This design was run with a modified .lib file in place of the original IHP SG13G2 PDK's. Gate delays, capacitances and power were changed (see the excerpt below), so these are not the results of the original IHP SG13G2. The PDK's .lef, .gds and wire RC files are unchanged.

$ cat src/rtl/dnc_write_heads_unit.sv
// dnc_write_heads_unit: multi-head DNC write-head interface processor.
// Per transfer it latches one head's gates/strength (hard-sigmoid / oneplus)
// and then streams W key/erase/write-vector elements with 1-cycle latency.
// Optional macro DNC_WRITE_HEADS_STATUS_EN adds a sticky ERROR output.
module dnc_write_heads_unit #(
    parameter int DATA_SIZE = 32,
    parameter int FRAC_BITS = 16,
    parameter int HEADS     = 4,
    parameter int HEAD_SIZE = (HEADS > 1) ? $clog2(HEADS) : 1
) (
    input  logic                 CLK,
    input  logic                 RST,
    input  logic                 START,
    output logic                 READY,
    input  logic [HEAD_SIZE-1:0] HEAD_IN,
    input  logic [DATA_SIZE-1:0] SIZE_W_IN,
    input  logic [DATA_SIZE-1:0] BETA_IN,
    input  logic [DATA_SIZE-1:0] GA_IN,
    input  logic [DATA_SIZE-1:0] GW_IN,
    input  logic                 VEC_IN_ENABLE,
    input  logic [DATA_SIZE-1:0] K_IN,
    input  logic [DATA_SIZE-1:0] E_IN,
    input  logic [DATA_SIZE-1:0] V_IN,
    output logic                 VEC_OUT_ENABLE,
    output logic [DATA_SIZE-1:0] K_OUT,
    output logic [DATA_SIZE-1:0] E_OUT,
    output logic [DATA_SIZE-1:0] V_OUT,
    output logic [DATA_SIZE-1:0] BETA_OUT,
    output logic [DATA_SIZE-1:0] GA_OUT,
    output logic [DATA_SIZE-1:0] GW_OUT,
    output logic [HEAD_SIZE-1:0] HEAD_OUT,
    output logic [HEADS-1:0]     WRITTEN_OUT,
`ifdef DNC_WRITE_HEADS_STATUS_EN
    input  logic                 CLEAR,
    output logic                 ERROR
`else
    input  logic                 CLEAR
`endif
);

    typedef enum logic [1:0] {IDLE, STREAM, DONE} state_t;

    // One extra bit of headroom so activation intermediates never wrap.
    localparam logic signed [DATA_SIZE:0] ONE_X  =
        {{(DATA_SIZE-FRAC_BITS){1'b0}}, 1'b1, {FRAC_BITS{1'b0}}};
    localparam logic signed [DATA_SIZE:0] HALF_X = ONE_X >>> 1;
    localparam logic signed [DATA_SIZE:0] MAX_X  = {2'b00, {(DATA_SIZE-1){1'b1}}};
    localparam logic [HEAD_SIZE:0]        HEADS_L = (HEAD_SIZE+1)'(HEADS);

    function automatic logic signed [DATA_SIZE:0] hs_raw(input logic [DATA_SIZE-1:0] x);
        return ($signed({x[DATA_SIZE-1], x}) >>> 2) + HALF_X;
    endfunction

    function automatic logic [DATA_SIZE-1:0] hs_clip(input logic signed [DATA_SIZE:0] r);
        if (r[DATA_SIZE])  return '0;
        if (r > ONE_X)     return ONE_X[DATA_SIZE-1:0];
        return r[DATA_SIZE-1:0];
    endfunction

    // Negative strength contributes nothing, so oneplus bottoms out at ONE.
    function automatic logic signed [DATA_SIZE:0] op_raw(input logic [DATA_SIZE-1:0] x);
        if (x[DATA_SIZE-1]) return ONE_X;
        return ONE_X + $signed({1'b0, x});
    endfunction

    function automatic logic [DATA_SIZE-1:0] op_clip(input logic signed [DATA_SIZE:0] r);
        if (r > MAX_X) return MAX_X[DATA_SIZE-1:0];
        return r[DATA_SIZE-1:0];
    endfunction

    logic signed [DATA_SIZE:0] beta_raw, ga_raw, gw_raw, e_raw;
    assign beta_raw = op_raw(BETA_IN);
    assign ga_raw   = hs_raw(GA_IN);
    assign gw_raw   = hs_raw(GW_IN);
    assign e_raw    = hs_raw(E_IN);

    state_t                 state_q, state_d;
    logic [HEAD_SIZE-1:0]   head_q, head_d;
    logic [DATA_SIZE-1:0]   w_q, w_d, cnt_q, cnt_d;
    logic [DATA_SIZE-1:0]   beta_q, beta_d, ga_q, ga_d, gw_q, gw_d;
    logic [DATA_SIZE-1:0]   k_q, k_d, e_q, e_d, v_q, v_d;
    logic                   vld_q, vld_d, ready_q, ready_d;
    logic [HEADS-1:0]       written_q, written_d;
    logic                   head_ok;

    assign head_ok = ({1'b0, HEAD_IN} < HEADS_L);

`ifdef DNC_WRITE_HEADS_STATUS_EN
    logic err_q, err_d, err_set;

    // Sticky status: any protocol misuse or activation clamp raises ERROR.
    always_comb begin
        err_set = 1'b0;
        if (START && (state_q != IDLE || !head_ok))
            err_set = 1'b1;
        if (VEC_IN_ENABLE && state_q != STREAM)
            err_set = 1'b1;
        if (state_q == IDLE && START && head_ok &&
            (beta_raw > MAX_X ||
             ga_raw[DATA_SIZE] || ga_raw > ONE_X ||
             gw_raw[DATA_SIZE] || gw_raw > ONE_X))
            err_set = 1'b1;
        if (state_q == STREAM && VEC_IN_ENABLE && (e_raw[DATA_SIZE] || e_raw > ONE_X))
            err_set = 1'b1;
        err_d = (CLEAR ? 1'b0 : err_q) | err_set;
    end

    assign ERROR = err_q;
`endif

    // Next-state and output-register computation for the transfer FSM.
    always_comb begin
        state_d   = state_q;
        head_d    = head_q;
        w_d       = w_q;
        cnt_d     = cnt_q;
        beta_d    = beta_q;
        ga_d      = ga_q;
        gw_d      = gw_q;
        k_d       = k_q;
        e_d       = e_q;
        v_d       = v_q;
        vld_d     = 1'b0;
        ready_d   = 1'b0;
        written_d = CLEAR ? '0 : written_q;
        case (state_q)
            IDLE: begin
                if (START && head_ok) begin
                    head_d  = HEAD_IN;
                    w_d     = SIZE_W_IN;
                    cnt_d   = '0;
                    beta_d  = op_clip(beta_raw);
                    ga_d    = hs_clip(ga_raw);
                    gw_d    = hs_clip(gw_raw);
                    state_d = (SIZE_W_IN == '0) ? DONE : STREAM;
                end
            end
            STREAM: begin
                if (VEC_IN_ENABLE) begin
                    vld_d = 1'b1;
                    k_d   = K_IN;
                    e_d   = hs_clip(e_raw);
                    v_d   = V_IN;
                    cnt_d = cnt_q + DATA_SIZE'(1);
                    if (cnt_q + DATA_SIZE'(1) == w_q)
                        state_d = DONE;
                end
            end
            DONE: begin
                ready_d = 1'b1;
                state_d = IDLE;
                // A completion set overrides a coincident CLEAR for this head.
                for (int h = 0; h < HEADS; h++)
                    if (head_q == HEAD_SIZE'(h))
                        written_d[h] = 1'b1;
            end
            default: state_d = IDLE;
        endcase
    end

    // State and output registers; reset aborts any transfer in flight.
    always_ff @(posedge CLK or negedge RST) begin
        if (!RST) begin
            state_q   <= IDLE;
            head_q    <= '0;
            w_q       <= '0;
            cnt_q     <= '0;
            beta_q    <= '0;
            ga_q      <= '0;
            gw_q      <= '0;
            k_q       <= '0;
            e_q       <= '0;
            v_q       <= '0;
            vld_q     <= 1'b0;
            ready_q   <= 1'b0;
            written_q <= '0;
`ifdef DNC_WRITE_HEADS_STATUS_EN
            err_q     <= 1'b0;
`endif
        end else begin
            state_q   <= state_d;
            head_q    <= head_d;
            w_q       <= w_d;
            cnt_q     <= cnt_d;
            beta_q    <= beta_d;
            ga_q      <= ga_d;
            gw_q      <= gw_d;
            k_q       <= k_d;
            e_q       <= e_d;
            v_q       <= v_d;
            vld_q     <= vld_d;
            ready_q   <= ready_d;
            written_q <= written_d;
`ifdef DNC_WRITE_HEADS_STATUS_EN
            err_q     <= err_d;
`endif
        end
    end

    assign READY          = ready_q;
    assign VEC_OUT_ENABLE = vld_q;
    assign K_OUT          = k_q;
    assign E_OUT          = e_q;
    assign V_OUT          = v_q;
    assign BETA_OUT       = beta_q;
    assign GA_OUT         = ga_q;
    assign GW_OUT         = gw_q;
    assign HEAD_OUT       = head_q;
    assign WRITTEN_OUT    = written_q;

endmodule

$ cat config.mk
export PLATFORM = ihp-sg13g2
export DESIGN_NAME = dnc_write_heads_unit
export DESIGN_NICKNAME = d
export VERILOG_FILES = /design/src/rtl/dnc_write_heads_unit.sv
export SDC_FILE = /design/constraint.sdc
export NUM_CORES = 1
export LEC_CHECK = 0
export ABC_AREA = 0
export BUFFER_PORTS_ARGS = -buffer_cell sg13g2_buf_4
export CAP_MARGIN = 20
export CORE_ASPECT_RATIO = 1.5
export CORE_MARGIN = 17
export CORE_UTILIZATION = 54
export DETAILED_ROUTE_END_ITERATION = 8
export GPL_TIMING_DRIVEN = 0
export LIB_FILES = /design/modified/sg13g2_stdcell_typ_1p20V_25C.lib
export PLACE_DENSITY = 0.89
export SLEW_MARGIN = 25
export SYNTH_ARGS = -nofsm -noshare
export SYNTH_HDL_FRONTEND = slang
export SYNTH_SLANG_ARGS = --single-unit
$ cat constraint.sdc
create_clock -name CLK -period 3.45 [get_ports CLK]
set_input_delay 0.5175 -clock CLK [delete_from_list [all_inputs] [get_ports CLK]]
set_output_delay 0.5175 -clock CLK [all_outputs]
set_load 0.02 [all_outputs]
$ cat ihp-sg13g2_excerpts/config.mk
# Some lines of ihp-sg13g2/config.mk
# The design's config.mk overrides what is set with ?=.
export DONT_USE_CELLS += \
sg13g2_lgcp_1 \
sg13g2_sighold \
sg13g2_slgcp_1 \
sg13g2_dfrbp_2
export MIN_ROUTING_LAYER    ?= Metal2
export MAX_ROUTING_LAYER    ?= Metal5
$ cat ihp-sg13g2_excerpts/tech.lef
# Some lines of ihp-sg13g2/lef/sg13g2_tech.lef
LAYER Metal1
  TYPE ROUTING ;
  DIRECTION HORIZONTAL ;
  PITCH 0.42 ;
  WIDTH 0.16 ;
END Metal1
LAYER Metal2
  TYPE ROUTING ;
  DIRECTION VERTICAL ;
  PITCH 0.48 ;
  WIDTH 0.20 ;
END Metal2
LAYER Metal3
  TYPE ROUTING ;
  DIRECTION HORIZONTAL ;
  PITCH 0.42 ;
  WIDTH 0.20 ;
END Metal3
LAYER Metal4
  TYPE ROUTING ;
  DIRECTION VERTICAL ;
  PITCH 0.48 ;
  WIDTH 0.20 ;
END Metal4
LAYER Metal5
  TYPE ROUTING ;
  DIRECTION HORIZONTAL ;
  PITCH 0.42 ;
  WIDTH 0.20 ;
END Metal5
# Some lines of ihp-sg13g2/lef/sg13g2_stdcell.lef
SITE CoreSite
  CLASS CORE ;
  SIZE 0.48 BY 3.78 ;
END CoreSite
$ cat ihp-sg13g2_excerpts/setRC.tcl
# Some lines of ihp-sg13g2/setRC.tcl
# Resistance in kohm and capacitance in pF, per um of wire. Final timing uses extracted values instead.
set_layer_rc -layer Metal2 -resistance 2.53519E-03 -capacitance 1.69121E-04
set_layer_rc -layer Metal3 -resistance 1.54329E-03 -capacitance 1.82832E-04
set_layer_rc -layer Metal4 -resistance 6.31424E-04 -capacitance 1.66454E-04
set_layer_rc -layer Metal5 -resistance 6.84051E-04 -capacitance 8.57431E-05
set_wire_rc -signal -resistance 2.07259E-03 -capacitance 1.73072E-04
set_wire_rc -clock -resistance 2.48603E-03 -capacitance 1.44812E-04
$ cat ihp-sg13g2_excerpts/modified/cells.lib
/* modified .lib (not the original values) */
/* Excerpt of the modified library that the flow read. Cells: for some kinds of gate, the type with
   the most instances after synthesis of run 1. Some cells of the worst setup path after synthesis
   of run 1 are included. Some of that path's arcs have their delay table, with only the index
   points near the path's slews and loads. Of an arc's conditions, only those that set its delay on
   the path are kept. Further tables are examples, with their first few index points only.
   Everything else is left out. */
/* /design/modified/sg13g2_stdcell_typ_1p20V_25C.lib (modified) */
library (sg13g2_stdcell_typ_1p20V_25C) {
  delay_model : table_lookup;
  capacitive_load_unit (1,pf);
  leakage_power_unit : "1pW";
  time_unit : "1ns";
  voltage_unit : "1V";
  nom_voltage : 1.2;
  power_lut_template (POWER_7x7ds1) {
    variable_1 : input_transition_time;
    variable_2 : total_output_net_capacitance;
  }
  lu_table_template (TIMING_DELAY_7x7ds1) {
    variable_1 : input_net_transition;
    variable_2 : total_output_net_capacitance;
  }
  power_lut_template (passive_POWER_7x1ds1) {
    variable_1 : input_transition_time;
  }
  cell (sg13g2_a21o_1) {
    area : 12.7008;
    pin (X) {
      direction : "output";
      function : "((A1*A2)+B1)";
      timing () {
        related_pin : "B1";
        timing_sense : positive_unate;
        timing_type : combinational;
        when : "(A1 * !A2)";
        cell_rise (TIMING_DELAY_7x7ds1) {
          index_1 ("0.0186, 0.0966, 0.174");
          index_2 ("0.001, 0.0234");
          values ( \
            "0.0396704, 0.0893865", \
            "0.0652115, 0.116098", \
            "0.08115, 0.133787" \
          );
        }
      }
    }
    pin (A1) {
      direction : "input";
      capacitance : 0.00228277;
      rise_capacitance : 0.00227638;
      fall_capacitance : 0.00228916;
    }
    pin (A2) {
      direction : "input";
      capacitance : 0.00235817;
      rise_capacitance : 0.00239517;
      fall_capacitance : 0.00232116;
    }
    pin (B1) {
      direction : "input";
      capacitance : 0.00221057;
      rise_capacitance : 0.00226461;
      fall_capacitance : 0.00215654;
    }
  }
  cell (sg13g2_a22oi_1) {
    area : 10.8486;
    cell_leakage_power : 215.241;
    pin (Y) {
      direction : "output";
      function : "!((A1*A2)+(B1*B2))";
    }
    pin (A1) {
      direction : "input";
      capacitance : 0.00260703;
      rise_capacitance : 0.00258768;
      fall_capacitance : 0.00262639;
    }
    pin (A2) {
      direction : "input";
      capacitance : 0.00260038;
      rise_capacitance : 0.00264353;
      fall_capacitance : 0.00255724;
    }
    pin (B1) {
      direction : "input";
      capacitance : 0.00255181;
      rise_capacitance : 0.00266704;
      fall_capacitance : 0.00243659;
    }
    pin (B2) {
      direction : "input";
      capacitance : 0.00253293;
      rise_capacitance : 0.00258618;
      fall_capacitance : 0.00247968;
    }
  }
  cell (sg13g2_and4_1) {
    area : 14.5152;
    cell_leakage_power : 308.375;
    pin (X) {
      direction : "output";
      function : "(A*B*C*D)";
      timing () {
        related_pin : "D";
        timing_sense : positive_unate;
        timing_type : combinational;
        cell_rise (TIMING_DELAY_7x7ds1) {
          index_1 ("0.0186, 0.0966, 0.174");
          index_2 ("0.001, 0.0234");
          values ( \
            "0.146652, 0.233641", \
            "0.176, 0.26339", \
            "0.197554, 0.286043" \
          );
        }
      }
    }
    pin (A) {
      direction : "input";
      capacitance : 0.00191951;
      rise_capacitance : 0.00190868;
      fall_capacitance : 0.00193034;
    }
    pin (B) {
      direction : "input";
      capacitance : 0.00202159;
      rise_capacitance : 0.00204951;
      fall_capacitance : 0.00199366;
    }
    pin (C) {
      direction : "input";
      capacitance : 0.00201786;
      rise_capacitance : 0.00205333;
      fall_capacitance : 0.0019824;
    }
    pin (D) {
      direction : "input";
      capacitance : 0.00202431;
      rise_capacitance : 0.00206742;
      fall_capacitance : 0.0019812;
    }
  }
  cell (sg13g2_buf_1) {
    area : 7.2576;
    cell_leakage_power : 159.96;
    pin (X) {
      direction : "output";
      function : "A";
      internal_power () {
        related_pin : "A";
        rise_power (POWER_7x7ds1) {
          index_1 ("0.0186, 0.0966, 0.174");
          index_2 ("0.001, 0.0234");
          values ( \
            "0.0105717, 0.0113302", \
            "0.0100696, 0.0106914", \
            "0.0101399, 0.010596" \
          );
        }
      }
    }
    pin (A) {
      direction : "input";
      capacitance : 0.00235393;
      rise_capacitance : 0.00238444;
      fall_capacitance : 0.00232341;
    }
  }
  cell (sg13g2_buf_2) {
    area : 9.072;
    pin (X) {
      direction : "output";
      function : "A";
      timing () {
        related_pin : "A";
        timing_sense : positive_unate;
        timing_type : combinational;
        cell_rise (TIMING_DELAY_7x7ds1) {
          index_1 ("0.0186, 0.0966, 0.174");
          index_2 ("0.001, 0.0468");
          values ( \
            "0.0398085, 0.0896034", \
            "0.066391, 0.116953", \
            "0.0835904, 0.135205" \
          );
        }
      }
    }
    pin (A) {
      direction : "input";
      capacitance : 0.00272403;
      rise_capacitance : 0.00276952;
      fall_capacitance : 0.00267854;
    }
  }
  cell (sg13g2_dfrbpq_1) {
    area : 48.9888;
    cell_leakage_power : 1133.35;
    pin (Q) {
      direction : "output";
      function : "IQ";
      timing () {
        related_pin : "CLK";
        timing_sense : non_unate;
        timing_type : rising_edge;
        cell_rise (TIMING_DELAY_7x7ds1) {
          index_1 ("0.0186, 0.0966, 0.174");
          index_2 ("0.001, 0.0234");
          values ( \
            "0.176633, 0.250358", \
            "0.219088, 0.293463", \
            "0.248094, 0.322332" \
          );
        }
      }
    }
    pin (CLK) {
      direction : "input";
      capacitance : 0.0026312;
      rise_capacitance : 0.00282088;
      fall_capacitance : 0.00240989;
      internal_power () {
        rise_power (passive_POWER_7x1ds1) {
          index_1 ("0.0186, 0.0966, 0.174");
          values ( \
            "0.0194424, 0.0187625, 0.0188089" \
          );
        }
      }
    }
    pin (D) {
      direction : "input";
      capacitance : 0.00134864;
      rise_capacitance : 0.00133905;
      fall_capacitance : 0.00135823;
    }
    pin (RESET_B) {
      direction : "input";
      capacitance : 0.00483233;
      rise_capacitance : 0.00484176;
      fall_capacitance : 0.00482446;
    }
    ff (IQ,IQN) {
      clear : "RESET_B'";
      clocked_on : "CLK";
      next_state : "D";
    }
  }
  cell (sg13g2_inv_1) {
    area : 5.4432;
    cell_leakage_power : 85.6844;
    pin (Y) {
      direction : "output";
      function : "!(A)";
      timing () {
        related_pin : "A";
        timing_sense : negative_unate;
        timing_type : combinational;
        cell_rise (TIMING_DELAY_7x7ds1) {
          index_1 ("0.0186, 0.0966");
          index_2 ("0.001, 0.0234");
          values ( \
            "0.0137783, 0.0568809", \
            "0.0266884, 0.0853439" \
          );
        }
      }
    }
    pin (A) {
      direction : "input";
      capacitance : 0.00289612;
      rise_capacitance : 0.00294839;
      fall_capacitance : 0.00284387;
    }
  }
  cell (sg13g2_mux2_1) {
    area : 18.144;
    cell_leakage_power : 638.018;
    pin (X) {
      direction : "output";
      function : "(!S*A0)+(S*A1)";
      timing () {
        related_pin : "A0";
        timing_sense : positive_unate;
        timing_type : combinational;
        cell_rise (TIMING_DELAY_7x7ds1) {
          index_1 ("0.0186, 0.0966, 0.174");
          index_2 ("0.001, 0.0234");
          values ( \
            "0.0567666, 0.107509", \
            "0.0822841, 0.133266", \
            "0.0996486, 0.151272" \
          );
        }
      }
      internal_power () {
        related_pin : "S";
        rise_power (POWER_7x7ds1) {
          index_1 ("0.0186, 0.0966");
          index_2 ("0.001, 0.0234, 0.039");
          values ( \
            "0.0157936, 0.0164558, 0.0165037", \
            "0.0156346, 0.0162633, 0.0163649" \
          );
        }
      }
    }
    pin (A0) {
      direction : "input";
      capacitance : 0.00255811;
      rise_capacitance : 0.00259717;
      fall_capacitance : 0.00251903;
    }
    pin (A1) {
      direction : "input";
      capacitance : 0.00265384;
      rise_capacitance : 0.00269275;
      fall_capacitance : 0.00261493;
    }
    pin (S) {
      direction : "input";
      capacitance : 0.00464629;
      rise_capacitance : 0.00468886;
      fall_capacitance : 0.00460371;
    }
  }
  cell (sg13g2_nand2_1) {
    area : 7.2576;
    cell_leakage_power : 178.74;
    pin (Y) {
      direction : "output";
      function : "!(A*B)";
    }
    pin (A) {
      direction : "input";
      capacitance : 0.00245304;
      rise_capacitance : 0.00248849;
      fall_capacitance : 0.00241759;
    }
    pin (B) {
      direction : "input";
      capacitance : 0.0025314;
      rise_capacitance : 0.00263163;
      fall_capacitance : 0.00243117;
    }
  }
  cell (sg13g2_nand4_1) {
    area : 10.8864;
    pin (Y) {
      direction : "output";
      function : "!(A*B*C*D)";
      timing () {
        related_pin : "D";
        timing_sense : negative_unate;
        timing_type : combinational;
        cell_fall (TIMING_DELAY_7x7ds1) {
          index_1 ("0.0186, 0.0966");
          index_2 ("0.001, 0.0234");
          values ( \
            "0.0945702, 0.297415", \
            "0.124025, 0.330583" \
          );
        }
      }
    }
    pin (A) {
      direction : "input";
      capacitance : 0.00244038;
      rise_capacitance : 0.0024671;
      fall_capacitance : 0.00241364;
    }
    pin (B) {
      direction : "input";
      capacitance : 0.00255879;
      rise_capacitance : 0.00264093;
      fall_capacitance : 0.00247664;
    }
    pin (C) {
      direction : "input";
      capacitance : 0.00257471;
      rise_capacitance : 0.00266766;
      fall_capacitance : 0.00248176;
    }
    pin (D) {
      direction : "input";
      capacitance : 0.00254944;
      rise_capacitance : 0.00265308;
      fall_capacitance : 0.00244581;
    }
  }
  cell (sg13g2_nor2_1) {
    area : 7.2576;
    cell_leakage_power : 193.212;
    pin (Y) {
      direction : "output";
      function : "!(A+B)";
      timing () {
        related_pin : "B";
        timing_sense : negative_unate;
        timing_type : combinational;
        cell_fall (TIMING_DELAY_7x7ds1) {
          index_1 ("0.0186, 0.0966");
          index_2 ("0.001, 0.0234");
          values ( \
            "0.0151377, 0.050881", \
            "0.0298056, 0.0826489" \
          );
        }
      }
    }
    pin (A) {
      direction : "input";
      capacitance : 0.00279743;
      rise_capacitance : 0.00277121;
      fall_capacitance : 0.00282365;
    }
    pin (B) {
      direction : "input";
      capacitance : 0.00268554;
      rise_capacitance : 0.00275335;
      fall_capacitance : 0.00261771;
    }
  }
  cell (sg13g2_o21ai_1) {
    area : 9.072;
    cell_leakage_power : 330.53;
    pin (Y) {
      direction : "output";
      function : "!((A1+A2)*B1)";
      timing () {
        related_pin : "A1";
        timing_sense : negative_unate;
        timing_type : combinational;
        cell_rise (TIMING_DELAY_7x7ds1) {
          index_1 ("0.0186, 0.0966, 0.174");
          index_2 ("0.001, 0.0234, 0.039");
          values ( \
            "0.078873, 0.26388, 0.390561", \
            "0.112511, 0.302118, 0.429133", \
            "0.134383, 0.334843, 0.462323" \
          );
        }
      }
    }
    pin (A1) {
      direction : "input";
      capacitance : 0.0028321;
      rise_capacitance : 0.00290991;
      fall_capacitance : 0.00275429;
    }
    pin (A2) {
      direction : "input";
      capacitance : 0.0028061;
      rise_capacitance : 0.00296313;
      fall_capacitance : 0.00264907;
    }
    pin (B1) {
      direction : "input";
      capacitance : 0.00269609;
      rise_capacitance : 0.00277168;
      fall_capacitance : 0.0026205;
    }
  }
  cell (sg13g2_or3_1) {
    area : 12.7008;
    cell_leakage_power : 238.969;
    pin (X) {
      direction : "output";
      function : "(A+B+C)";
      timing () {
        related_pin : "A";
        timing_sense : positive_unate;
        timing_type : combinational;
        cell_rise (TIMING_DELAY_7x7ds1) {
          index_1 ("0.0186, 0.0966, 0.174");
          index_2 ("0.001, 0.0234");
          values ( \
            "0.0761766, 0.155992", \
            "0.124422, 0.204703", \
            "0.157222, 0.238792" \
          );
        }
      }
    }
    pin (A) {
      direction : "input";
      capacitance : 0.00311308;
      rise_capacitance : 0.00312577;
      fall_capacitance : 0.00310039;
    }
    pin (B) {
      direction : "input";
      capacitance : 0.00303316;
      rise_capacitance : 0.00307726;
      fall_capacitance : 0.00298906;
    }
    pin (C) {
      direction : "input";
      capacitance : 0.0028837;
      rise_capacitance : 0.00299927;
      fall_capacitance : 0.00276814;
    }
  }
  cell (sg13g2_tielo) {
    area : 7.2576;
    cell_leakage_power : 109.333;
    pin (L_LO) {
      direction : "output";
      function : "0";
    }
  }
  cell (sg13g2_xnor2_1) {
    area : 14.5152;
    cell_leakage_power : 508.342;
    pin (Y) {
      direction : "output";
      function : "!(A^B)";
      timing () {
        related_pin : "A";
        timing_sense : non_unate;
        timing_type : combinational;
        cell_rise (TIMING_DELAY_7x7ds1) {
          index_1 ("0.0186, 0.0966");
          index_2 ("0.001, 0.0234, 0.039");
          values ( \
            "0.0636434, 0.218106, 0.323326", \
            "0.0958672, 0.255742, 0.361388" \
          );
        }
      }
    }
    pin (A) {
      direction : "input";
      capacitance : 0.00489096;
      rise_capacitance : 0.00491983;
      fall_capacitance : 0.00486208;
    }
    pin (B) {
      direction : "input";
      capacitance : 0.00442683;
      rise_capacitance : 0.00444536;
      fall_capacitance : 0.0044083;
    }
  }
}
(results with the modified .lib)
# The excerpt's cells in the synthesized netlist of run 1
[synth_cells_by_type]
columns = ["lib_cell", "n", "area_um2"]
rows = [
  ["dfrbpq_1", 220, 10777.5],
  ["buf_1", 115, 834.6],
  ["mux2_1", 111, 2014.0],
  ["inv_1", 71, 386.5],
  ["o21ai_1", 63, 571.5],
  ["a22oi_1", 54, 585.8],
  ["nor2_1", 52, 377.4],
  ["nand2_1", 48, 348.4],
  ["nand4_1", 35, 381.0],
  ["xnor2_1", 30, 435.5],
  ["a21o_1", 30, 381.0],
  ["and4_1", 16, 232.2],
  ["buf_2", 11, 99.8],
  ["or3_1", 4, 50.8],
  ["tielo", 1, 7.3],
  ["types not in the excerpt (16)", 227, 2378.7],
  ["total", 1088, 19862.0],
]

# Slew, load and delay along the worst setup path after synthesis of run 1
# OpenSTA, ideal clock, no wires.
[synth_launch]
path_type = "input-to-reg"
input_arrival_ns = 0.5175
[synth_arcs]
columns = ["lib_cell", "arc", "edges", "input_slew_ns", "fanout", "load_pF", "arc_delay_ns", "t_out_ns"]
rows = [
  ["and4_1", "D -> X", "rise -> rise", 0.0000, 1, 0.0024, 0.1450, 0.6625],
  ["buf_1", "A -> X", "rise -> rise", 0.0381, 5, 0.0142, 0.0687, 0.7312],
  ["nand4_1", "D -> Y", "rise -> fall", 0.0480, 1, 0.0023, 0.1177, 0.8489],
  ["buf_1", "A -> X", "fall -> fall", 0.0753, 4, 0.0110, 0.0722, 0.9212],
  ["nor4_1", "C -> Y", "fall -> rise", 0.0320, 5, 0.0129, 0.1682, 1.0894],
  ["and3_1", "C -> X", "rise -> rise", 0.1886, 1, 0.0024, 0.1686, 1.2580],
  ["buf_1", "A -> X", "rise -> rise", 0.0339, 7, 0.0193, 0.0780, 1.3360],
  ["buf_2", "A -> X", "rise -> rise", 0.0621, 10, 0.0275, 0.0837, 1.4197],
  ["nor2_1", "B -> Y", "rise -> fall", 0.0480, 1, 0.0026, 0.0237, 1.4434],
  ["nor3_1", "C -> Y", "fall -> rise", 0.0150, 1, 0.0023, 0.0450, 1.4884],
  ["a21o_1", "B1 -> X", "rise -> rise", 0.0510, 1, 0.0013, 0.0511, 1.5394],
]
[synth_capture]
arrival_time_ns = 1.5394
required_time_ns = 3.3200
path_slack_ns = 1.7806

(results with the modified .lib)
==> results of run 1 <==
==> worst reg2reg max path, stage by stage, from the launching register on <==
cell      delay [ps]
dfrbpq_1         210
buf_8             60
buf_1            100
nand4_1          230
nor3_1           200
nand3_1          220
nand2b_1         150
a221oi_1         170
nand4_1          280
o21ai_1          180
==> power groups by stage <==
stage	logic, mW	clock network [mW]	registers (mW)
finish	1.73	3.10	7.08
global route	1.81	3.19	7.11
CTS	1.73	3.10	7.08
detailed placement	1.72	0	7.11
global placement	1.64	0	7.10
floorplan	0.695	0	7.19
==> area by class of cell <==
| type | count | area (um2) |
|---|---|---|
| Clock buffer | 33 | 1388 |
| Timing Repair Buffer | 463 | 6104 |
| Clock inverter | 1 | 10.89 |
| Sequential cell | 220 | 10780 |
| Fill cell | 1331 | 8277 |
| Multi-Input combinational cell | 668 | 7711 |
| Buffer | 128 | 981.6 |
| Tie cell | 46 | 333.8 |
| Inverter | 71 | 386.5 |
==> sequential cells by signal, indices dropped and copies added (netlist names) <==
register and flops:
HEAD_OUT 2, V_OUT 32, READY 1, VEC_OUT_ENABLE 1
GW_OUT 17, K_OUT 32, state_q 2, WRITTEN_OUT 4
w_q 32, GA_OUT 17, cnt_q 32, BETA_OUT 31
E_OUT 17
==> logic make-up (layout without fill, tap and decap cells) <==
| kind of cell | after synthesis | after routing | synth area share [%] |
|---|---|---|---|
| other | 1 | 46 | 0.03654 |
| DFF | 220 | 220 | 54.26 |
| xor gates and xnor gates | 43 | 43 | 3.142 |
| buffers and inverters | 199 | 696 | 6.888 |
| and+or+nand+nor | 323 | 323 | 15.67 |
| muxes | 111 | 111 | 10.14 |
| AOI/OAI and AO/OA | 191 | 191 | 9.865 |
==> per-layer routing <==
metal   global-route usage [%]  share of wire (%)
Metal5                       0                  0
Metal4                  0.4026                4.6
Metal3                   20.49                 46
Metal2                   32.18                 50
==> worst paths after layout <==
kind,from,to,slack [ps],cells past startpoint
max,cnt_q[13],state_q[1],1480,9
min,BETA_OUT[6],BETA_OUT[6],310,1
max reg2reg,cnt_q[13],state_q[1],1480,9
min reg2reg,BETA_OUT[6],BETA_OUT[6],310,1
max in group asynchronous,RST,GA_OUT[15],2180,6
min in group asynchronous,RST,w_q[5],740,3
==> placed cells by master, fill, tap and decap left out, drive strengths merged, types with 34 or more instances in the layout <==
master  Yosys  final
nand4      35     35
nor4       46     46
a21oi      40     40
tielo       1     46
nor2       53     53
o21ai      63     63
nor3       34     34
mux2      111    111
inv        71     72
a22oi      54     54
dfrbpq    220    220
nand2      48     48
buf       128    624
==> synth_stat cells, types with 2 or more instances <==
cell type    n
buf_2       11
dfrbpq_1   220
xor2_1      13
and2_1       9
nand3b_1     6
and3_1      10
and4_1      16
or2_1        2
buf_8        2
inv_1       71
nand3_1     23
nor2b_1     17
or4_1        2
nand2_1     48
a21o_1      30
o21ai_1     63
a22oi_1     54
nor4_2       4
nor4_1      42
nand2b_1    18
nand4_1     35
nor2_1      52
xnor2_1     30
a221oi_1     4
a21oi_1     40
or3_1        4
mux2_1     111
nor3_1      34
buf_1      115
==> run metrics, run 1 <==
Syn. warnings 1; post-DR wirelength/cell 31.54 um; critical path's top delay family simple AND/OR/NAND/NOR gates; Period Utilization, post-route 56.99%; ranking of synthesized cells by area dfrbpq_1 (54%), mux2_1 (10%), buf_1 (4.2%); min Tclk post-route 1966 ps; n_taps 0; GRT Residual Overflow 0; Critical Path Start Type flip-flop; Worst setup EP type flip-flop; Slew Limit Fails 0; vias in the first global route 10090; core area 35970 um2; Pwr per Cell Area 429.9 nW/um2; Setup TNS 0 ps; Post-Syn Instances 1088; share of cells above drive strength 1 26.38%; die area 51250 um2; #FFs+latches synth 220; CTS Root Cell buf_8; # rows 61; Pint 10.47 mW; Primary FF master, synth dfrbpq_1; slew margin rel. 88.52%; Comb pwr share 14.5%; post-synth design cell area 19860 um2; Crit Path Category reg -> reg; DRT antenna net count 0; Clock Skew 9.498 ps; Final Non-Filler Cells 1630; Routed WL 51.41 mm; Buf/Inv on CP 2; largest net degree at the start of global routing 9; Final Hold Fails 0; Metal3 wire length 23.47 mm; Die Y 268.9 um; area leader, netlist dfrbpq_1; clk buf depth 3; routed vias/inst 6.149; clock power share 26.0%; H-Tree Depth 2; RSZ-0062 raised after global routing false; Initial DRC Count 640; HP Class reg -> reg; CTS Buf Count 33; wire length on Metal2 25.59 mm; setup repair bufs after CTS 0; part of the power in registers 59.5%; Crit-path slowest cell nand4_1; Resized Gates After CTS 0; antenna violations before repair 0; worst hold slack 308.1 ps; 1st-pass router iterations 5; # DRC 0; post-synth top area share 54.26%; status completed; Worst-path clk slew 20 ps; # setup viols final 0; layout overhead on the synthesized area 39.41%; max-fanout violation count 0; Cells after DPL 1596; Mean Syn Cell Area 18.26 um2; ant diodes 0; placed cell areas 26290 um2; IO buf count 378; Clock Sinks 220; Switch Pwr 1.433 mW; pre-CTS setup slack 1446 ps; DR vias 10020; Hold Buf Count CTS 0; Required @ worst endpoint 3470 ps; Die Wd 190.6 um; Seq/Total Area, Yosys 54.26%; top-level I/O count 431; slack of the critical path 1484 ps; clock latency on the worst-skew pair 200 ps; worst-path maximum fanout 8; cells along the critical path buf_8, buf_1, nand4_1, nor3_1, nand3_1, nand2b_1, a221oi_1, nand4_1, o21ai_1; Slew @ Worst Pin 287.8 ps; Final Net Count 1862; FMAX 508.6 MHz; Synth cell types 31; VDD IR max 14.70 mV; Initial Util 55.22%; Final Core Density 76.99%; Critical Path Max Stage Delay 280 ps; DP Wirelength 42.19 mm; cell mode on critical path nand4_1; first-pass GRT wire length 76.80 mm; Metal4 WL post-DR 2.359 mm; Worst Path Arrival 1990 ps; max_cap viols 0; Net Sw Frac 12.03%; final design area excluding fillers 27690 um2; Total GRT Usage 12.96%; Leak 1470 nW; routability cong. 0.6242; CTS tree done; Power Total 11.91 mW
Note: power is estimated with default switching activity, not from simulation.
==> run 2: changes to the inputs <==
--- a/config.mk
+++ b/config.mk
@@ -10,11 +10,11 @@
 export CAP_MARGIN = 20
 export CORE_ASPECT_RATIO = 1.5
 export CORE_MARGIN = 17
-export CORE_UTILIZATION = 54
+export CORE_UTILIZATION = 50
 export DETAILED_ROUTE_END_ITERATION = 8
 export GPL_TIMING_DRIVEN = 0
 export LIB_FILES = /design/modified/sg13g2_stdcell_typ_1p20V_25C.lib
-export PLACE_DENSITY = 0.89
+export PLACE_DENSITY = 0.83
 export SLEW_MARGIN = 25
 export SYNTH_ARGS = -nofsm -noshare
 export SYNTH_HDL_FRONTEND = slang
==> constraint.sdc (replaced) <==
create_clock -name CLK -period 1.9 [get_ports CLK]
set_input_delay 0.285 -clock CLK [delete_from_list [all_inputs] [get_ports CLK]]
set_output_delay 0.285 -clock CLK [all_outputs]
set_load 0.02 [all_outputs]
(results with the modified .lib)
==> run metrics, run 2 (same netlist as run 1, synthesis figures left out) <==
vias in the first global route 10220; wire length on Metal2 25.98 mm; worst flop-to-flop path startpoint cnt_q[6]; Hold Buf Count CTS 0; R2R Path End state_q[1]; Switch Pwr 2.596 mW; first-pass GRT wire length 76.97 mm; Worst Hold End E_OUT[13]; DRT antenna net count 0; CTS Buf Count 33; min Tclk post-route 1801 ps; # setup viols final 0; share of cells above drive strength 1 26.59%; post-DR wirelength/cell 31.75 um; final design area excluding fillers 27720 um2; worst-path maximum fanout 8; HP Class in -> reg; Final Hold Fails 0; Clock Skew 6.059 ps; largest net degree at the start of global routing 9; layout overhead on the synthesized area 39.55%; R2R cell count 10; most frequent cells in the layout buf_4 (378), dfrbpq_1 (220), buf_1 (199); routability cong. 0.6328; commonest non-fill, non-tap cell in the layout buf_4; Power Total 21.61 mW; WHS Path Cells 3; fillcell total 1730; max_cap viols 0; min-delay src E_IN[15]; max-fanout violation count 0; GRT Residual Overflow 0; Clock Sinks 220; worst hold slack 220.4 ps; VDD IR max 14.43 mV; Initial Util 50.61%; Pint 19.01 mW; # DRC 0; Total GRT Usage 12.23%; Die Wd 196.7 um; clk buf depth 3; Required @ worst endpoint 1950 ps; clock power share 26.0%; Final Net Count 1864; die area 54720 um2; Period Utilization, post-route 94.79%; Leak 1795 nW; routed vias/inst 6.118; IO buf count 378; Routed WL 51.81 mm; antenna violations before repair 0; Worst-path clk slew 20 ps; CTS Root Cell buf_8; part of the power in registers 59.5%; Comb pwr share 14.5%; Slew Limit Fails 0; Initial DRC Count 513; # rows 64; Pwr per Cell Area 779.6 nW/um2; clock latency on the worst-skew pair 210 ps; Worst Path Arrival 1850 ps; DP Wirelength 42.54 mm; n_taps 0; Reg2Reg Setup Slack 100 ps; Net Sw Frac 12.01%; DR vias 9984; H-Tree Depth 2; core area 39250 um2; Die Y 278.1 um; status completed; 1st-pass router iterations 4; CTS tree done; Critical Path Start Type flip-flop; Worst setup EP type flip-flop; ant diodes 0; top-level I/O count 431; slew margin rel. 87.66%; placed cell areas 26280 um2; FMAX 555.2 MHz; Slew @ Worst Pin 309.4 ps; Crit Path Category reg -> reg; Metal3 wire length 23.64 mm; Metal4 WL post-DR 2.131 mm
==> run 2: metrics by stage <==
step	std cells	TNS [ps]	setup WS, ps	util, %
floorplan	1133	0	444.0	-
global placement	1511	0	88.38	65.42
detailed placement	1594	-12.60	-12.60	66.96
CTS	1628	0	5.173	70.54
global route	1632	-11.45	-11.45	70.63
finish	1632	0	98.98	70.63
==> run 2: worst max path at each step <==
stage | startpoint | endpoint | slack (ps) | cells past startpoint
floorplan | cnt_q[5] | state_q[1] | 440 | 10
global placement | cnt_q[14] | state_q[1] | 90 | 7
detailed placement | cnt_q[13] | state_q[1] | -10 | 9
CTS | cnt_q[13] | state_q[1] | 5 | 11
global route | cnt_q[0] | state_q[1] | -10 | 11
finish | cnt_q[6] | state_q[1] | 100 | 10
==> run 2: critical path, cell delays in order, from the launching register on <==
cell      delay (ps)
dfrbpq_1         240
and4_1           190
buf_1             90
nand4_1          160
buf_1            140
nor4_1           220
xnor2_1          180
nor4_1            90
nand4_1          150
buf_2             80
o21ai_1           90
==> run 2: layout make-up <==
class                      instances  area [um2]  area share, %
inverter                          71       386.5          1.394
sequential                       220       10780          38.88
buffer                           128       983.4          3.548
multi-input combinational        668        7718          27.84
timing repair buffer             465        6122          22.08
clock buffer                      33        1388          5.007
tie                               46       333.8          1.204
clock inverter                     1       10.89        0.03927
==> run 2: power groups by stage <==
stage	combinational, mW	clock (mW)	sequential, mW
CTS	3.13	5.64	12.9
floorplan	1.26	0	13.1
detailed placement	3.12	0	12.9
global route	3.29	5.81	12.9
finish	3.13	5.63	12.9
global placement	2.98	0	12.9
==> run 2: routing by layer <==
layer / global-route usage [%] / share of wire, % / vias to the layer above
Metal3: 19.32 / 46 / 339
Metal1: - / - / 5027
Metal5: 0 / 0.12 / -
Metal4: 0.4212 / 4.1 / 9
Metal2: 30.47 / 50 / 4609
==> run 2: timing repair <==
action | CTS | global route
gates resized for setup | 1 | 1
pin swaps | 0 | 6
setup endpoints to repair | 1 | 2
setup buffers | 0 | 4
==> run 3: changes to the inputs <==
--- a/config.mk
+++ b/config.mk
@@ -9,7 +9,7 @@
 export BUFFER_PORTS_ARGS = -buffer_cell sg13g2_buf_4
 export CAP_MARGIN = 20
 export CORE_ASPECT_RATIO = 1.5
-export CORE_MARGIN = 17
+export CORE_MARGIN = 20
 export CORE_UTILIZATION = 50
 export DETAILED_ROUTE_END_ITERATION = 8
 export GPL_TIMING_DRIVEN = 0
==> constraint.sdc (replaced) <==
create_clock -name CLK -period 1.8 [get_ports CLK]
set_input_delay 0.27 -clock CLK [delete_from_list [all_inputs] [get_ports CLK]]
set_output_delay 0.27 -clock CLK [all_outputs]
set_load 0.02 [all_outputs]
(results with the modified .lib)
==> run metrics, run 3 (same netlist as run 1, synthesis figures left out) <==
Clock Sinks 220; Initial Util 51.41%; top-level I/O count 431; post-DR wirelength/cell 32.50 um; Clock Skew 6.377 ps; Slew @ Worst Pin 322.3 ps; wire length on Metal2 25.97 mm; 1st-pass router iterations 4; GRT Residual Overflow 0; DP Wirelength 43.67 mm; fillcell total 1686; Worst Path Arrival 1780 ps; worst-path maximum fanout 7; CTS tree done; CP Depth 11; Critical Path Max Stage Delay 250 ps; Buf/Inv on CP 4; Power Total 22.91 mW; # setup viols final 0; Critical Path Start Type flip-flop; DRT antenna net count 0; VDD IR max 37.02 mV; min Tclk post-route 1737 ps; routed vias/inst 6.110; Pwr per Cell Area 822.3 nW/um2; most frequent cells in the layout buf_4 (378), dfrbpq_1 (217), buf_1 (205); part of the power in registers 59.2%; Metal3 wire length 25.53 mm; clock power share 26.0%; Worst-path clk slew 20 ps; status completed; RSZ-0062 raised after global routing true; clk buf depth 3; FMAX 575.9 MHz; ant diodes 0; vias in the first global route 10180; Worst setup EP type flip-flop; Total GRT Usage 12.05%; CTS Root Cell buf_8; cells along the critical path buf_2, buf_8, nand4_1, buf_2, nor2_2, nand4_1, a221oi_1, and4_1, nand4_1, buf_2, o21ai_1; commonest non-fill, non-tap cell in the layout buf_4; share of cells above drive strength 1 27.02%; R2R cell count 11; layout overhead on the synthesized area 40.28%; core area 38640 um2; critical path's top delay family simple AND/OR/NAND/NOR gates; CTS Buf Count 33; largest net degree at the start of global routing 9; Leak 1710 nW; # rows 63; Switch Pwr 2.774 mW; max-fanout violation count 0; HP Class in -> reg; n_taps 0; first-pass GRT wire length 79.15 mm; Metal4 WL post-DR 1.892 mm; Required @ worst endpoint 1850 ps; Final Hold Fails 0; IO buf count 378; clock latency on the worst-skew pair 210 ps; H-Tree Depth 2; Die Y 284.1 um; DR vias 10040; Net Sw Frac 12.11%; placed cell areas 26270 um2; Reg area 10780 um2; routability cong. 0.6422; final design area excluding fillers 27870 um2; Final Net Count 1875; Setup TNS 0 ps; die area 57600 um2; Initial DRC Count 530; max_cap viols 0; Slew Limit Fails 0; WHS Path Cells 3; Hold Buf Count CTS 0; # DRC 0; Comb pwr share 14.8%; Period Utilization, post-route 96.47%; Crit-path slowest cell and4_1; Die Wd 202.7 um; Routed WL 53.40 mm; slew margin rel. 87.14%; antenna violations before repair 0; Pint 20.14 mW; area of the multi-input gates 7740 um2; Crit Path Category reg -> reg
-- run 3: repair_timing --
item	in CTS	in global routing
pin swaps	2	11
endpoints found under the setup margin	2	2
resized for setup	0	16
endpoints found under the hold margin	0	0
setup buffers	2	14
-- run 3: area by class of cell --
class / count / area share (%)
timing repair buffer: 476 / 22.39
clock buffer: 33 / 4.981
buffer: 128 / 3.536
tie: 46 / 1.198
sequential: 220 / 38.70
inverter: 71 / 1.387
multi-input combinational: 668 / 27.78
clock inverter: 1 / 0.03907
-- run 3: final timing paths --
| check | from | endpoint | slack (ps) |
|---|---|---|---|
| min in group asynchronous | RST | cnt_q[9] | 510 |
| max | cnt_q[0] | state_q[1] | 60 |
| max reg2reg | cnt_q[0] | state_q[1] | 60 |
| min reg2reg | E_OUT[4] | E_OUT[4] | 310 |
| max in group asynchronous | RST | GW_OUT[6] | 880 |
| min | E_IN[4] | E_OUT[2] | 200 |
-- run 3: routing by layer --
layer | GRT usage [%] | part of all wire (%) | up-vias
Metal5 | 0 | 0.0094 | -
Metal2 | 28.87 | 49 | 4698
Metal3 | 19.95 | 48 | 299
Metal4 | 0.3295 | 3.5 | 2
Metal1 | - | - | 5040
-- run 3: through the flow --
step           util (%)  hold slack [ps]  instances  setup slack [ps]
2_1_floorplan         -            296.0       1133             344.0
3_3_place_gp      66.46            298.0       1511             2.429
3_5_place_dp      68.00            299.0       1593            -135.5
4_1_cts           71.66            183.4       1629             2.809
5_1_grt           72.12            170.3       1643            -47.11
6_report          72.12            202.1       1643             63.50
-- run 3: tightest hold or removal path: cells and delay by family --
kind	cells	cell delay, ps
AOI/OAI and AO/OA	1	40
buffers and inverters	2	60
-- run 3: power by group through the flow --
stage / combinational, mW / clock (mW) / sequential (mW)
2_1_floorplan: 1.33 / 0 / 13.8
3_5_place_dp: 3.30 / 0 / 13.6
3_3_place_gp: 3.15 / 0 / 13.6
5_1_grt: 3.56 / 6.14 / 13.6
6_report: 3.39 / 5.96 / 13.6
4_1_cts: 3.32 / 5.98 / 13.6
